**src/rtl/fetch_sequencer.sv**
```systemverilog
`default_nettype none
// +--------------------------------------------------------------------------+
// | fetch_sequencer: PC sequencer and 2-entry fetch buffer for CodeMem.      |
// | Rev 1.0 - initial release                                                |
// +--------------------------------------------------------------------------+
module fetch_sequencer #(
  parameter logic [31:0] RESET_PC = 32'h0000_0000,
  parameter int unsigned PC_STEP  = 4,
  parameter int unsigned DEPTH    = 2
) (
  input  logic        clk,
  input  logic        rst,
  input  logic        start,
  output logic [31:0] mem_pc,
  input  logic [31:0] mem_instr,
  output logic        out_valid,
  input  logic        out_ready,
  output logic [31:0] out_instr,
  output logic [31:0] out_pc,
  input  logic        redirect_valid,
  input  logic [31:0] redirect_pc,
  input  logic        halt_req,
  output logic        halted,
  output logic        fault
);

  localparam logic [1:0]  c_ST_IDLE   = 2'd0;
  localparam logic [1:0]  c_ST_FETCH  = 2'd1;
  localparam logic [1:0]  c_ST_HALTED = 2'd2;

  localparam int unsigned c_PW = (DEPTH > 1) ? $clog2(DEPTH) : 1;
  localparam int unsigned c_CW = $clog2(DEPTH + 1);
  localparam logic [31:0] c_PC_STEP = 32'(PC_STEP);
  localparam logic [c_PW-1:0] c_LAST_PTR = c_PW'(DEPTH - 1);
  localparam logic [c_CW-1:0] c_FULL_CNT = c_CW'(DEPTH);

  logic [1:0]      state_q, state_d;
  logic [31:0]     pc_q, pc_d;
  logic            fault_q, fault_d;
  logic [c_CW-1:0] count_q, count_d;
  logic [c_PW-1:0] wr_ptr_q, wr_ptr_d;
  logic [c_PW-1:0] rd_ptr_q, rd_ptr_d;
  logic [31:0]     fifo_instr_q [DEPTH];
  logic [31:0]     fifo_pc_q    [DEPTH];

  logic fetch_en;
  logic redir_act;
  logic redir_bad;
  logic fifo_full;
  logic pop_en;
  logic push_en;

  // Redirects only take effect once the core has been started at least once.
  assign redir_act = redirect_valid && (state_q != c_ST_IDLE);
  assign redir_bad = redir_act && (redirect_pc[1:0] != 2'b00);
  assign fifo_full = (count_q == c_FULL_CNT);
  assign pop_en    = out_valid && out_ready && !redir_act;
  assign push_en   = fetch_en && !redir_act && !halt_req && (!fifo_full || pop_en);

  // ---------------- state register ----------------
  always_ff @(posedge clk) begin
    if (rst) begin
      state_q <= c_ST_IDLE;
    end else begin
      state_q <= state_d;
    end
  end

  // ---------------- next-state logic ----------------
  always_comb begin
    state_d = state_q;
    case (state_q)
      c_ST_IDLE: begin
        if (start && !halt_req) begin
          state_d = c_ST_FETCH;
        end
      end
      c_ST_FETCH: begin
        if (redir_bad) begin
          state_d = c_ST_HALTED;
        end else if (redir_act) begin
          state_d = c_ST_FETCH;
        end else if (halt_req) begin
          state_d = c_ST_HALTED;
        end
      end
      c_ST_HALTED: begin
        if (!redir_act && !halt_req && start && !fault_q) begin
          state_d = c_ST_FETCH;
        end
      end
      default: begin
        state_d = c_ST_IDLE;
      end
    endcase
  end

  // ---------------- state-decoded outputs ----------------
  always_comb begin
    fetch_en = 1'b0;
    halted   = 1'b0;
    case (state_q)
      c_ST_FETCH:  fetch_en = 1'b1;
      c_ST_HALTED: halted   = 1'b1;
      default: begin
        fetch_en = 1'b0;
        halted   = 1'b0;
      end
    endcase
  end

  // ---------------- PC, fault and FIFO bookkeeping ----------------
  always_comb begin
    pc_d     = pc_q;
    fault_d  = fault_q | redir_bad;
    count_d  = count_q;
    wr_ptr_d = wr_ptr_q;
    rd_ptr_d = rd_ptr_q;

    if (redir_act) begin
      // A misaligned target faults without moving the PC; both cases flush.
      if (!redir_bad) begin
        pc_d = redirect_pc;
      end
      count_d  = '0;
      wr_ptr_d = '0;
      rd_ptr_d = '0;
    end else begin
      if (push_en) begin
        pc_d     = pc_q + c_PC_STEP;
        wr_ptr_d = (wr_ptr_q == c_LAST_PTR) ? '0 : wr_ptr_q + 1'b1;
      end
      if (pop_en) begin
        rd_ptr_d = (rd_ptr_q == c_LAST_PTR) ? '0 : rd_ptr_q + 1'b1;
      end
      case ({push_en, pop_en})
        2'b10:   count_d = count_q + 1'b1;
        2'b01:   count_d = count_q - 1'b1;
        default: count_d = count_q;
      endcase
    end
  end

  always_ff @(posedge clk) begin
    if (rst) begin
      pc_q     <= RESET_PC;
      fault_q  <= 1'b0;
      count_q  <= '0;
      wr_ptr_q <= '0;
      rd_ptr_q <= '0;
    end else begin
      pc_q     <= pc_d;
      fault_q  <= fault_d;
      count_q  <= count_d;
      wr_ptr_q <= wr_ptr_d;
      rd_ptr_q <= rd_ptr_d;
    end
  end

  // Storage is cleared on reset so the head outputs are never X.
  always_ff @(posedge clk) begin
    if (rst) begin
      for (int i = 0; i < DEPTH; i++) begin
        fifo_instr_q[i] <= '0;
        fifo_pc_q[i]    <= '0;
      end
    end else if (push_en) begin
      fifo_instr_q[wr_ptr_q] <= mem_instr;
      fifo_pc_q[wr_ptr_q]    <= pc_q;
    end
  end

  assign mem_pc    = pc_q;
  assign out_valid = (count_q != '0);
  assign out_instr = fifo_instr_q[rd_ptr_q];
  assign out_pc    = fifo_pc_q[rd_ptr_q];
  assign fault     = fault_q;

endmodule
`default_nettype wire

```
**config.mk**
```make
export PLATFORM = ihp-sg13g2
export DESIGN_NAME = fetch_sequencer
export DESIGN_NICKNAME = d
export VERILOG_FILES = /design/src/rtl/fetch_sequencer.sv
export SDC_FILE = /design/constraint.sdc
export NUM_CORES = 1
export LEC_CHECK = 0
export BUFFER_PORTS_ARGS = -buffer_cell sg13g2_buf_4
export CAP_MARGIN = 20
export CORE_UTILIZATION = 56
export CTS_CLUSTER_SIZE = 6
export DETAILED_ROUTE_END_ITERATION = 6
export PLACE_DENSITY = 0.87
export SLEW_MARGIN = 25
export SYNTH_ARGS = -nofsm -noshare
export SYNTH_HDL_FRONTEND = slang
export SYNTH_SLANG_ARGS = --single-unit
```
**constraint.sdc**
```tcl
create_clock -name clk -period 1.55 [get_ports clk]
set_input_delay 0.31 -clock clk [delete_from_list [all_inputs] [get_ports clk]]
set_output_delay 0.31 -clock clk [all_outputs]
set_load 0.01 [all_outputs]
```
**ihp-sg13g2_excerpts/config.mk**
```make
# Some lines of ihp-sg13g2/config.mk
# A value set with ?= is a default, which the design's own settings replace.
export DONT_USE_CELLS += \
sg13g2_lgcp_1 \
sg13g2_sighold \
sg13g2_slgcp_1 \
sg13g2_dfrbp_2
export IO_PLACER_V ?= Metal2
export IO_PLACER_H ?= Metal3
export CORE_MARGIN ?= 17.5
export PLACE_DENSITY ?= 0.65
export MIN_ROUTING_LAYER    ?= Metal2
export MAX_ROUTING_LAYER    ?= Metal5
```
**ihp-sg13g2_excerpts/tech.lef**
```lef
# Some lines of ihp-sg13g2/lef/sg13g2_tech.lef
LAYER Metal1
  TYPE ROUTING ;
  DIRECTION HORIZONTAL ;
  PITCH 0.42 ;
  WIDTH 0.16 ;
END Metal1
LAYER Metal2
  TYPE ROUTING ;
  DIRECTION VERTICAL ;
  PITCH 0.48 ;
  WIDTH 0.20 ;
END Metal2
LAYER Metal3
  TYPE ROUTING ;
  DIRECTION HORIZONTAL ;
  PITCH 0.42 ;
  WIDTH 0.20 ;
END Metal3
LAYER Metal4
  TYPE ROUTING ;
  DIRECTION VERTICAL ;
  PITCH 0.48 ;
  WIDTH 0.20 ;
END Metal4
LAYER Metal5
  TYPE ROUTING ;
  DIRECTION HORIZONTAL ;
  PITCH 0.42 ;
  WIDTH 0.20 ;
END Metal5
# Some lines of ihp-sg13g2/lef/sg13g2_stdcell.lef
SITE CoreSite
  CLASS CORE ;
  SIZE 0.48 BY 3.78 ;
END CoreSite
```
**ihp-sg13g2_excerpts/setRC.tcl**
```tcl
# Some lines of ihp-sg13g2/setRC.tcl
# Resistance in kohm and capacitance in pF, per um of wire. Final timing uses extracted values instead.
set_layer_rc -layer Metal2 -resistance 2.53519E-03 -capacitance 1.69121E-04
set_layer_rc -layer Metal3 -resistance 1.54329E-03 -capacitance 1.82832E-04
set_layer_rc -layer Metal4 -resistance 6.31424E-04 -capacitance 1.66454E-04
set_layer_rc -layer Metal5 -resistance 6.84051E-04 -capacitance 8.57431E-05
set_wire_rc -signal -resistance 2.07259E-03 -capacitance 1.73072E-04
set_wire_rc -clock -resistance 2.48603E-03 -capacitance 1.44812E-04
```
**ihp-sg13g2_excerpts/cells.lib**
```liberty
/* Parts of the Liberty data used for synthesis and timing (excerpt, values as in the source).
   Cells: for some kinds of gate, the type with the most instances after synthesis (run 1). Some
   cells of the worst setup path after synthesis (run 1) are included. Some of that path's arcs have
   their delay table, in full. Where several tables fit an arc's edges, the slowest sets its delay;
   tables that set no delay on this path are left out. Other cells, attributes and tables are
   omitted. */
/* ihp-sg13g2/lib/sg13g2_stdcell_typ_1p20V_25C.lib */
library (sg13g2_stdcell_typ_1p20V_25C) {
  delay_model : table_lookup;
  capacitive_load_unit (1,pf);
  leakage_power_unit : "1pW";
  time_unit : "1ns";
  voltage_unit : "1V";
  nom_temperature : 25;
  nom_voltage : 1.2;
  operating_conditions (sg13g2_stdcell_typ_1p20V_25C) {
    process : 1;
    temperature : 25;
    voltage : 1.2;
  }
  lu_table_template (TIMING_DELAY_7x7ds1) {
    variable_1 : input_net_transition;
    variable_2 : total_output_net_capacitance;
  }
  cell (sg13g2_a22oi_1) {
    area : 10.8486;
    cell_leakage_power : 138.865;
    pin (Y) {
      direction : "output";
      function : "!((A1*A2)+(B1*B2))";
    }
    pin (A1) {
      direction : "input";
      capacitance : 0.00310361;
    }
    pin (A2) {
      direction : "input";
      capacitance : 0.00309569;
    }
    pin (B1) {
      direction : "input";
      capacitance : 0.00303787;
    }
    pin (B2) {
      direction : "input";
      capacitance : 0.00301539;
    }
  }
  cell (sg13g2_dfrbpq_1) {
    area : 48.9888;
    cell_leakage_power : 510.516;
    pin (Q) {
      direction : "output";
      function : "IQ";
    }
    pin (CLK) {
      direction : "input";
      capacitance : 0.00276968;
    }
    pin (D) {
      direction : "input";
      capacitance : 0.00141962;
    }
    pin (RESET_B) {
      direction : "input";
      capacitance : 0.00508666;
    }
    ff (IQ,IQN) {
      clear : "RESET_B'";
      clocked_on : "CLK";
      next_state : "D";
    }
  }
  cell (sg13g2_inv_1) {
    area : 5.4432;
    cell_leakage_power : 63.0032;
    pin (Y) {
      direction : "output";
      function : "!(A)";
    }
    pin (A) {
      direction : "input";
      capacitance : 0.00286745;
    }
  }
  cell (sg13g2_mux2_1) {
    area : 18.144;
    pin (X) {
      direction : "output";
      function : "(!S*A0)+(S*A1)";
      timing () {
        related_pin : "S";
        timing_sense : negative_unate;
        timing_type : combinational;
        when : "(A0 * !A1)";
        cell_rise (TIMING_DELAY_7x7ds1) {
          index_1 ("0.0186, 0.0966, 0.174, 0.3294, 0.6408, 1.263, 2.5074");
          index_2 ("0.001, 0.0234, 0.039, 0.0648, 0.108, 0.18, 0.3");
          values ( \
            "0.115562, 0.184804, 0.228487, 0.300162, 0.420002, 0.619189, 0.950864", \
            "0.148863, 0.218209, 0.261906, 0.333675, 0.453421, 0.652689, 0.984593", \
            "0.169573, 0.238893, 0.282511, 0.354227, 0.473924, 0.673092, 1.00505", \
            "0.198968, 0.268352, 0.312032, 0.383808, 0.503451, 0.702602, 1.03451", \
            "0.239616, 0.309238, 0.352924, 0.424786, 0.544443, 0.743686, 1.07545", \
            "0.291374, 0.361519, 0.405289, 0.477068, 0.596893, 0.796155, 1.12786", \
            "0.354329, 0.426147, 0.46997, 0.541779, 0.661602, 0.861093, 1.19323" \
          );
        }
      }
    }
    pin (A0) {
      direction : "input";
      capacitance : 0.00278055;
    }
    pin (A1) {
      direction : "input";
      capacitance : 0.00288461;
    }
    pin (S) {
      direction : "input";
      capacitance : 0.00505031;
    }
  }
  cell (sg13g2_nand3_1) {
    area : 9.072;
    pin (Y) {
      direction : "output";
      function : "!(A*B*C)";
      timing () {
        related_pin : "C";
        timing_sense : negative_unate;
        timing_type : combinational;
        cell_fall (TIMING_DELAY_7x7ds1) {
          index_1 ("0.0186, 0.0966, 0.174, 0.3294, 0.6408, 1.263, 2.5074");
          index_2 ("0.001, 0.0234, 0.039, 0.0648, 0.108, 0.18, 0.3");
          values ( \
            "0.0571511, 0.192513, 0.285443, 0.439264, 0.696317, 1.12471, 1.839", \
            "0.0828929, 0.223763, 0.317191, 0.471129, 0.728545, 1.15743, 1.87152", \
            "0.099889, 0.250183, 0.344842, 0.499122, 0.756678, 1.18554, 1.8998", \
            "0.123249, 0.295429, 0.395541, 0.55316, 0.811579, 1.24064, 1.95658", \
            "0.153729, 0.37037, 0.482429, 0.65214, 0.919915, 1.35218, 2.06685", \
            "0.191117, 0.4857, 0.621321, 0.817591, 1.11162, 1.56554, 2.29138", \
            "0.248953, 0.650458, 0.832689, 1.07665, 1.42319, 1.93123, 2.70611" \
          );
        }
      }
    }
    pin (A) {
      direction : "input";
      capacitance : 0.00287977;
    }
    pin (B) {
      direction : "input";
      capacitance : 0.00300949;
    }
    pin (C) {
      direction : "input";
      capacitance : 0.00297917;
    }
  }
}
```
# Use of the excerpt's cells after synthesis (run 1)

Instances and area:

| cell type                     | number | area of all instances (um^2) |
|---|---|---|
| dfrbpq_1                      | 168    | 8230.1 |
| a22oi_1                       | 141    | 1529.7 |
| inv_1                         | 140    | 762.0 |
| mux2_1                        | 67     | 1215.6 |
| nand3_1                       | 18     | 163.3 |
| types not in the excerpt (32) | 291    | 3864.7 |
| all cells                     | 825    | 15765.4 |

# Cell delays on the worst setup path before layout (run 1)

OpenSTA, ideal clock, no wires.

Path kind: flip-flop to flip-flop
Clock arrival at the launching flip-flop: 0.0000 ns

Arc by arc:

| cell type | timing arc | transitions  | slew at the input (ns) | load (pF) | cell delay (ns) |
|---|---|---|---|---|---|
| dfrbpq_1  | CLK -> Q   | rise -> rise | 0.0000                 | 0.0187    | 0.1988 |
| buf_8     | A -> X     | rise -> rise | 0.0851                 | 0.0199    | 0.0956 |
| and4_1    | B -> X     | rise -> rise | 0.0265                 | 0.0087    | 0.1592 |
| buf_8     | A -> X     | rise -> rise | 0.0612                 | 0.0209    | 0.0844 |
| nand4_1   | B -> Y     | rise -> fall | 0.0259                 | 0.0036    | 0.0939 |
| buf_4     | A -> X     | fall -> fall | 0.0898                 | 0.0326    | 0.1187 |
| nor3_2    | A -> Y     | fall -> rise | 0.0413                 | 0.0222    | 0.1722 |
| nand3_1   | C -> Y     | rise -> fall | 0.1791                 | 0.0050    | 0.1276 |
| mux2_1    | S -> X     | fall -> rise | 0.0780                 | 0.0058    | 0.1556 |
| nor2_2    | B -> Y     | rise -> fall | 0.0431                 | 0.0014    | 0.0264 |

Data arrival time: 1.2325 ns
Required time: 1.4294 ns
Path slack: 0.1968 ns

==> results of run 1 <==
[report_power, final]
part / internal, mW / switching (mW)
Combinational: 0.223 / 0.281
Sequential: 5.93 / 0.0317
Clock: 3.07 / 1.42
[area by class of cell]
class | instances | share of cell area
clock inverter | 8 | 0.00215
inverter | 140 | 0.0375
sequential | 168 | 0.406
multi-input combinational | 441 | 0.246
tie | 168 | 0.0601
timing repair buffer | 291 | 0.175
clock buffer | 49 | 0.0741
[placed cells by master, fill, tap and decap left out, types with 3 or more instances in the layout]
cell type  instances
mux2_1            67
a21oi_2            3
buf_16            16
nor4_1             4
buf_1             79
nor2_1            31
nand3_1           18
a21o_1             9
nand4_1            6
and2_1            12
nand2b_1           5
nor3_2             4
or2_1              9
buf_2             26
dfrbpq_1         167
a221oi_1           7
nand2_1           22
tiehi            168
buf_4            182
a21oi_1           29
a22oi_1          141
inv_1            148
buf_8             37
o21ai_1           40
nor3_1            15
[worst max path at each step]
stage / startpoint / endpoint / cells past startpoint / slack, ns
after global routing: state_q[0] / fifo_instr_q[1][21] / 9 / -0.007
after global placement: redirect_valid / fifo_instr_q[0][14] / 8 / 0.02
final: flop / out_pc[20] / 3 / 0.06
after floorplan: mem_pc[3] / mem_pc[24] / 9 / 0.20
after detailed placement: redirect_valid / fifo_instr_q[0][19] / 8 / -0.02
after CTS: state_q[0] / fifo_instr_q[0][14] / 8 / 0.03
[through the flow]
step                      worst slack, ns  TNS (ns)  hold WS [ns]  power (mW)  cells
after CTS                          0.0332         0        0.0978        11.0   1261
after global routing             -0.00692   -0.0106        0.0881        11.2   1265
after floorplan                     0.197         0         0.292        6.33    992
after global placement             0.0168         0         0.302        6.48   1204
after detailed placement          -0.0174   -0.0239         0.305        6.49   1204
final                              0.0618         0         0.123        11.0   1265
[cells by family (layout without fill, tap and decap cells)]
kind of cell / after synthesis / in the layout / synth area share
AOI/OAI and AO/OA: 229 / 229 / 0.153
DFF: 168 / 168 / 0.522
other: 1 / 168 / 0.000460
muxes: 67 / 67 / 0.0771
buffers and inverters: 215 / 488 / 0.162
and+or+nand+nor: 142 / 142 / 0.0831
xor gates and xnor gates: 3 / 3 / 0.00276
[worst max-delay path, cell delays in order, from the launching register on]
cell	delay [ns]
dfrbpq_2	0.24
buf_1	0.23
mux2_1	0.25
buf_4	0.10
[sequential cells by signal, indices dropped and copies added, names as in the netlist, named ones only]
register      cells
count_q           2
fault             1
fifo_instr_q     64
fifo_pc_q        64
mem_pc           32
rd_ptr_q          1
state_q           2
wr_ptr_q          1
[repair_timing]
| item | CTS | global route |
|---|---|---|
| gates resized for setup | 3 | 5 |
| pin swaps | 0 | 3 |
| setup buffers | 0 | 4 |
| setup endpoints to repair | 24 | 78 |
[per-layer routing]
| metal | track usage | vias up |
|---|---|---|
| Metal5 | 0 | - |
| Metal4 | 0.00281 | 5 |
| Metal3 | 0.166 | 268 |
| Metal2 | 0.288 | 3417 |
| Metal1 | - | 3695 |
==> impl_metrics.csv, run 1 <==
group,metric,value,unit
status,status,"finished, violations left",
status,violations,"fanout limit",
global_routing,grt_overflow,0,
critical_path,r2r-end,"fifo_instr_q[1][8]",
worst_hold_path,hold_class,"primary input to flop",
worst_hold_path,min-delay-start,"rst",
finish,seq_area,0.00823,mm^2
global_routing,track_usage,0.111,
yosys,synth_top_area_share,0.522,
yosys,synth.most_common_cell,"dfrbpq_1",
cts,cts_buffer_depth,3,
timing,rsz0062_at_grt,"yes",
yosys,yosys_warnings,1,
floorplanning,taps,0,
cts,clkSlewWorstSetupHoldPaths,0.03,ns
cts,root_buffer,"buf_8",
worst_hold_path,min_to,"mem_pc[28]",
timing,max_freq,0.672,GHz
finish,antenna_cells,0,
timing,fin_crit_sh,0.960,
yosys,yosysSeqAreaShare,0.522,
floorplanning,rows,44,
route,drt-initial-drc-count,470,
yosys,ys_ff_latch,168,
timing,finalMaxSlewViolations,0,
critical_path,cp_max_fo,7,
route,drc,0,
run,cap_violations,0,
route,wl_per_cell,27.0,um
cts,clkSinkCount,168,
floorplanning,io_pins,169,
route,top_layer,"Metal5",
floorplanning,coreArea,0.0279,mm^2
yosys,synth_area_leader_cell,"dfrbpq_1",
timing,slew_headroom,0.882,
finish,fin_nets,1329,
finish,drive_above_1_share,0.219,
route,finalWirelength,34100,um
yosys,synthTopCellsByCount,"dfrbpq_1, a22oi_1, inv_1, mux2_1, o21ai_1",
timing,setup_viol_count_final,0,
finish,areaGrowthSynthToFinish,28.7,%
pwr,power.leakage,630,nW
global_routing,antenna_found_initial,0,
yosys,synth-main-ff-cell,"dfrbpq_1",
timing,period_needed,1.49,ns
critical_path,rrSetupSlack,0.09,ns
critical_path,cp-start-kind,"flop",
critical_path,r2r_cells,9,
route,num_vias,7385,
global_routing,grt_pass1_wl,52600,um
critical_path,critPathCaptureType,"primary output",
pwr,power.density,540,mW/mm^2
critical_path,path_class,"flop to primary output",
place,gp_congestion,0.549,
yosys,syn_avg_cell_area,19.1,um^2
finish,design_area,0.0203,mm^2
yosys,synth_area_leaders,"dfrbpq_1, a22oi_1, mux2_1",
finish,fin_util,0.729,
global_routing,grt_pass1_vias,7488,
timing,tightest_slew,0.295,ns
finish,multi_input_area,0.00499,mm^2
floorplanning,die_w,203,um
place,port_buffers,168,
finish,fillers,1217,
cts,htree_levels,5,
place,dpl_cell_area,0.0187,mm^2
cts,cts_tree,"done",
cts,numCtsBuffers,49,
route,antenna_left,0,
yosys,yosysUniqueCellTypes,37,
yosys,syn_area,0.0158,mm^2
route,metal2Wirelength,18000,um
yosys,syn_inst,825,
cts,cts_hold_buf,0,
route,wl_metal4,1420,um
floorplanning,die_h,203,um
worst_hold_path,whs_path_depth,2,
critical_path,reg2reg_from,"state_q[0]",
cts,clock_latency,0.37,ns
route,via_per_inst,5.84,
floorplanning,dieArea,0.0411,mm^2
timing,drv_fanout,1,
route,routed-wl-metal3,14600,um
floorplanning,start_util,0.566,
critical_path,crit_arrival,1.18,ns
critical_path,crit_required,1.24,ns
timing,clock_skew,0.0105,ns
pwr,max-vdd-ir-drop,13.0,mV
global_routing,grt_max_degree,17,
route,drtPass1Iterations,5,
place,hpwlAfterDp,26400,um
timing,hold_viol_final,0,
No activity file was read; power rests on OpenSTA's default activity.
==> run 2, diff against run 1 <==
--- a/config.mk
+++ b/config.mk
@@ -5,12 +5,13 @@
 export SDC_FILE = /design/constraint.sdc
 export NUM_CORES = 1
 export LEC_CHECK = 0
+export ABC_AREA = 1
 export BUFFER_PORTS_ARGS = -buffer_cell sg13g2_buf_4
 export CAP_MARGIN = 20
 export CORE_UTILIZATION = 56
 export CTS_CLUSTER_SIZE = 6
 export DETAILED_ROUTE_END_ITERATION = 6
-export PLACE_DENSITY = 0.87
+export PLACE_DENSITY = 0.88
 export SLEW_MARGIN = 25
 export SYNTH_ARGS = -nofsm -noshare
 export SYNTH_HDL_FRONTEND = slang
==> impl_metrics.csv, run 2 <==
group,metric,value,unit
critical_path,cpMaxStageDelayCell,"dfrbpq_2",
cts,htree_levels,5,
cts,cts_hold_buf,0,
yosys,syn_area,0.0145,mm^2
route,via_per_inst,5.88,
worst_hold_path,whs_path_depth,3,
critical_path,crit_arrival,2.47,ns
yosys,yosysUniqueCellTypes,26,
place,gp_congestion,0.546,
route,drtPass1Iterations,5,
place,port_buffers,168,
critical_path,r2r_cells,16,
finish,multi_input_area,0.00543,mm^2
yosys,ys_ff_latch,168,
timing,clock_skew,0.00888,ns
critical_path,cp_max_fo,4,
yosys,syn_inst,854,
floorplanning,rows,42,
finish,fin_nets,1407,
route,drt-initial-drc-count,672,
pwr,max-vdd-ir-drop,20.0,mV
critical_path,critPathMostFrequentCell,"nor3_2",
floorplanning,die_w,196,um
finish,antenna_cells,0,
timing,period_needed,2.22,ns
worst_hold_path,min_to,"fifo_instr_q[0][24]",
pwr,swShare,0.171,
timing,hold_viol_final,0,
yosys,yosys_warnings,1,
critical_path,critPathCaptureType,"flop",
pwr,p_int,9.39,mW
timing,fin_crit_sh,1.43,
timing,fin_ws,-0.674,ns
route,drc,0,
worst_hold_path,hold_class,"primary input to flop",
global_routing,antenna_found_initial,0,
timing,setup_viol_count_final,55,
finish,final_common_cell,"buf_4",
timing,slew_headroom,0.881,
timing,max_freq,0.450,GHz
finish,areaGrowthSynthToFinish,43.8,%
yosys,synth-main-ff-cell,"dfrbpq_1",
floorplanning,start_util,0.568,
critical_path,crit_required,1.79,ns
critical_path,cp_slowest_stage_delay,0.19,ns
pwr,power.density,544,mW/mm^2
timing,rsz0062_at_grt,"yes",
critical_path,cp-start-kind,"flop",
cts,root_buffer,"buf_8",
place,hpwlAfterDp,25400,um
yosys,synth_area_leaders,"dfrbpq_1, o21ai_1, nand2_1",
floorplanning,coreArea,0.0255,mm^2
finish,drive_above_1_share,0.234,
route,num_vias,7909,
pwr,pwr-share-seq,0.530,
critical_path,r2r-end,"mem_pc[28]",
route,wl_per_cell,28.5,um
route,antenna_left,0,
yosys,synth.most_common_cell,"nand2_1",
finish,seq_area,0.00824,mm^2
floorplanning,die_h,196,um
cts,cts_tree,"done",
global_routing,grt_overflow,0,
route,finalWirelength,38300,um
pwr,p_switching,1.93,mW
pwr,p_clk_frac,0.402,
global_routing,grt_pass1_wl,58600,um
run,cap_violations,0,
cts,clkSinkCount,168,
finish,fillers,921,
critical_path,crit_chain,"nand2_2 -> nor3_2 -> nand4_1 -> nor3_2 -> nand4_1 -> buf_2 -> nor3_2 -> nand3_1 -> nor3_2 -> nand4_1 -> buf_2 -> nor2_2 -> nand2b_2 -> xnor2_1 -> o21ai_1 -> a21oi_1",
pwr,power,11.3,mW
floorplanning,taps,0,
timing,drv_fanout,1,
finish,final_cell_mix,"buf_4, nand2_1, tiehi, o21ai_1, dfrbpq_1",
global_routing,track_usage,0.133,
critical_path,path_class,"flop to flop",
critical_path,reg2reg_from,"mem_pc[3]",
critical_path,crit_path_start,"mem_pc[3]",
floorplanning,dieArea,0.0383,mm^2
worst_hold_path,min-delay-start,"mem_instr[24]",
cts,clkSlewWorstSetupHoldPaths,0.03,ns
floorplanning,io_pins,169,
cts,cts_buffer_depth,3,
timing,tightest_slew,0.299,ns
cts,clock_latency,0.37,ns
place,dp_cells,1261,
yosys,synth_top_area_share,0.569,
cts,numCtsBuffers,49,
critical_path,rrSetupSlack,-0.67,ns
finish,fin_util,0.817,
pwr,combPwrFrac,0.068,
timing,holdWs,0.129,ns
yosys,yosysSeqAreaShare,0.569,
status,violations,"fanout limit, setup timing",
global_routing,grt_max_degree,17,
global_routing,grt_pass1_vias,8043,
timing,finalMaxSlewViolations,0,
yosys,synth_area_leader_cell,"dfrbpq_1",
finish,fin_cells,1344,
yosys,synthTopCellsByCount,"nand2_1, dfrbpq_1, o21ai_1, inv_1, mux2_1",
yosys,syn_avg_cell_area,16.9,um^2
status,status,"finished, violations left",
pwr,power.leakage,475,nW
==> run 2: changes by cell type after synthesis, moves of 9 or more <==
| cell | delta |
|---|---|
| or2_1 | -9 |
| a22oi_1 | -138 |
| buf_16 | -26 |
| and2_1 | -12 |
| buf_2 | -9 |
| o21ai_1 | +127 |
| a21oi_1 | +15 |
| nand2_1 | +152 |
| nand3_1 | -10 |
| nor3_1 | -11 |
| buf_8 | -10 |
| inv_1 | -55 |
| nor2_1 | -10 |
| buf_1 | +30 |
==> run 2: power groups by stage <==
stage | Clock [mW] | Sequential (mW) | Combinational [mW]
after floorplan | 0 | 6.05 | 0.345
after global placement | 0 | 6.04 | 0.689
after detailed placement | 0 | 6.05 | 0.705
after CTS | 4.54 | 6.00 | 0.723
after global routing | 4.77 | 6.00 | 0.825
final | 4.55 | 6.00 | 0.767
==> run 2: cells by family after synthesis <==
| family | Yosys count | share of synthesized area |
|---|---|---|
| buffers and inverters | 141 | 0.0611 |
| xor gates and xnor gates | 9 | 0.00903 |
| other | 1 | 0.000502 |
| muxes | 64 | 0.0803 |
| AOI/OAI and AO/OA | 233 | 0.152 |
| and+or+nand+nor | 238 | 0.129 |
| DFF | 168 | 0.569 |
==> run 2: cell type report <==
class                      instances  share of cell area
inverter                          89              0.0241
clock buffer                      50              0.0726
clock inverter                     8             0.00209
sequential                       168               0.396
multi-input combinational        544               0.261
tie                              168              0.0586
timing repair buffer             317               0.186
==> run 2: stage by stage <==
step                      setup TNS (ns)  instance area [um^2]  setup slack [ns]
final                              -9.41                 20800            -0.674
after global placement             -2.26                 18900            -0.292
after CTS                          -8.12                 20800            -0.455
after floorplan                    -4.88                 15700            -0.604
after detailed placement           -5.97                 18900            -0.447
after global routing              -14.60                 20800            -0.805
==> run 2: worst max-delay path by stage <==
stage | end | cells after the start | slack [ns]
floorplan | mem_pc[28] | 15 | -0.60
global placement | mem_pc[28] | 16 | -0.29
detailed placement | mem_pc[28] | 16 | -0.45
CTS | mem_pc[29] | 16 | -0.46
global route | mem_pc[28] | 16 | -0.80
finish | mem_pc[28] | 16 | -0.67
==> run 2: timing repair <==
item	CTS	global route
hold endpoints to repair	0	0
resized for setup	13	23
pin swaps	0	14
setup buffers	38	16
endpoints found under the setup margin	115	193
==> run 2: metal layers <==
layer,up-vias,part of all wire,global-route usage,wire [um]
Metal1,3766,-,-,-
Metal5,-,0.0028,0,106
Metal3,467,0.39,0.184,15000
Metal2,3657,0.51,0.350,19700
Metal4,19,0.090,0.0203,3460
==> run 2: critical path: cells and delay by family (launching register included) <==
kind	cells	cell delay (ns)
AOI/OAI and AO/OA	2	0.16
xor gates and xnor gates	1	0.10
buffers and inverters	2	0.26
DFF	1	0.19
and+or+nand+nor	11	1.38
==> run 3, diff against run 2 <==
--- a/config.mk
+++ b/config.mk
@@ -8,10 +8,12 @@
 export ABC_AREA = 1
 export BUFFER_PORTS_ARGS = -buffer_cell sg13g2_buf_4
 export CAP_MARGIN = 20
-export CORE_UTILIZATION = 56
+export CORE_UTILIZATION = 57
+export CTS_BUF_LIST = sg13g2_buf_4
 export CTS_CLUSTER_SIZE = 6
 export DETAILED_ROUTE_END_ITERATION = 6
-export PLACE_DENSITY = 0.88
+export PLACE_DENSITY = 0.89
+export SETUP_SLACK_MARGIN = 0.3
 export SLEW_MARGIN = 25
 export SYNTH_ARGS = -nofsm -noshare
 export SYNTH_HDL_FRONTEND = slang
==> impl_metrics.csv, run 3 (synthesis gave the netlist of run 2 again) <==
group,metric,value,unit
status,status,"finished, violations left",
status,violations,"fanout limit, setup timing",
global_routing,track_usage,0.133,
finish,multi_input_area,0.00557,mm^2
cts,numCtsBuffers,49,
finish,fin_nets,1451,
route,finalWirelength,43100,um
floorplanning,die_h,194,um
timing,max_freq,0.448,GHz
cts,clkSlewWorstSetupHoldPaths,0.05,ns
pwr,p_switching,1.73,mW
global_routing,grt_pass1_wl,57100,um
timing,holdWs,0.0963,ns
critical_path,cp-start-kind,"flop",
timing,setup_viol_count_final,47,
route,drt-initial-drc-count,774,
timing,fin_crit_sh,1.44,
route,antenna_left,0,
global_routing,grt_overflow,0,
route,via_per_inst,6.15,
pwr,power,9.26,mW
finish,drive_above_1_share,0.274,
pwr,power.density,429,mW/mm^2
pwr,swShare,0.187,
pwr,combPwrFrac,0.096,
finish,areaGrowthSynthToFinish,49.4,%
pwr,p_int,7.53,mW
timing,period_needed,2.23,ns
place,dp_cells,1257,
floorplanning,die_w,194,um
place,port_buffers,168,
finish,fin_util,0.878,
cts,cts_hold_buf,0,
pwr,power.leakage,411,nW
timing,rsz0062_at_grt,"yes",
critical_path,crit_buf_inv,17,
route,drc,0,
critical_path,crit_arrival,2.48,ns
place,hpwlAfterDp,24400,um
route,wl_per_cell,31.1,um
place,gp_congestion,0.539,
critical_path,crit_required,1.80,ns
finish,fillers,673,
finish,seq_area,0.00824,mm^2
critical_path,crit_chain,"nand2_2 -> nor3_2 -> nand4_1 -> buf_2 -> buf_1 -> buf_1 -> buf_1 -> buf_1 -> buf_1 -> buf_1 -> buf_1 -> buf_1 -> buf_1 -> buf_1 -> buf_1 -> buf_1 -> buf_1 -> buf_2 -> buf_8 -> buf_8 -> nor2_2 -> o21ai_1 -> a221oi_1",
route,num_vias,8527,
finish,final_common_cell,"buf_4",
critical_path,critPathMostFrequentCell,"buf_1",
finish,fin_cells,1387,
cts,cts_tree,"done",
critical_path,path_class,"flop to flop",
timing,drv_fanout,1,
worst_hold_path,hold_class,"primary input to flop",
timing,finalMaxSlewViolations,0,
critical_path,cp_slowest_stage_delay,0.21,ns
global_routing,grt_pass1_vias,8108,
cts,clock_latency,0.41,ns
floorplanning,dieArea,0.0378,mm^2
global_routing,antenna_found_initial,0,
critical_path,cp_max_fo,3,
cts,htree_levels,5,
global_routing,grt_max_degree,17,
floorplanning,taps,0,
cts,clkSinkCount,168,
floorplanning,start_util,0.588,
finish,antenna_cells,0,
critical_path,cp_top_family,"buffers and inverters",
finish,final_cell_mix,"buf_4, tiehi, o21ai_1, dfrbpq_1, nand2_1",
timing,slew_headroom,0.883,
timing,hold_viol_final,0,
floorplanning,io_pins,169,
timing,tightest_slew,0.294,ns
floorplanning,coreArea,0.0246,mm^2
critical_path,critPathCaptureType,"flop",
timing,clock_skew,0.0193,ns
run,cap_violations,0,
pwr,pwr-share-seq,0.645,
critical_path,cpMaxStageDelayCell,"dfrbpq_2",
timing,fin_ws,-0.680,ns
floorplanning,rows,41,
pwr,max-vdd-ir-drop,12.1,mV
cts,cts_buffer_depth,3,
route,drtPass1Iterations,4,
pwr,p_clk_frac,0.259,
cts,root_buffer,"buf_4",
-- run 3: through the flow --
step | setup TNS [ns] | cell area, um^2 | setup WS [ns]
floorplan | -4.88 | 15900 | -0.604
global placement | -2.41 | 18900 | -0.313
detailed placement | -3.78 | 18900 | -0.437
CTS | -5.53 | 21100 | -0.394
global route | -16.01 | 21600 | -0.770
finish | -9.66 | 21600 | -0.680
-- run 3: final timing paths --
| kind | slack, ns | cells after the start | from | end |
|---|---|---|---|---|
| worst max-delay path | -0.68 | 23 | mem_pc[3] | mem_pc[10] |
| worst min register to register | 0.29 | 2 | fifo_instr_q[0][4] | fifo_instr_q[0][4] |
| worst min-delay path | 0.1 | 3 | mem_instr[28] | fifo_instr_q[0][28] |
| worst max register to register | -0.68 | 23 | mem_pc[3] | mem_pc[10] |
-- run 3: repair_timing --
| item | 4_1_cts | 5_1_grt |
|---|---|---|
| setup endpoints to repair | 225 | 227 |
| setup buffers | 46 | 27 |
| pin swaps | 38 | 46 |
| resized for setup | 144 | 39 |
-- run 3: power by group through the flow --
| stage | registers, mW | clock network [mW] | logic [mW] |
|---|---|---|---|
| final | 5.98 | 2.40 | 0.885 |
| after global routing | 5.98 | 2.55 | 0.941 |
| after CTS | 5.98 | 2.27 | 0.784 |
| after detailed placement | 6.05 | 0 | 0.681 |
| after global placement | 6.04 | 0 | 0.669 |
| after floorplan | 6.05 | 0 | 0.380 |
-- run 3: metal layers --
metal	routed length [um]	GRT usage	up-vias
Metal4	4660	0.0153	17
Metal2	21500	0.340	4063
Metal5	105	0	-
Metal1	-	-	3857
Metal3	16800	0.192	590
-- run 3: cell type report --
class,instances,share of cell area
Sequential cell,168,0.381
Multi-Input combinational cell,544,0.258
Timing Repair Buffer,361,0.246
Tie cell,168,0.0564
Clock buffer,49,0.0329
Inverter,89,0.0240
Clock inverter,8,0.00201
-- run 3: worst register-to-register path: cells and delay by family, from the launching register on --
family | cells | stage delay, ns
flip-flops | 1 | 0.21
buffers and inverters | 17 | 1.24
AO/OA/AOI/OAI | 2 | 0.26
AND/OR/NAND/NOR | 4 | 0.36
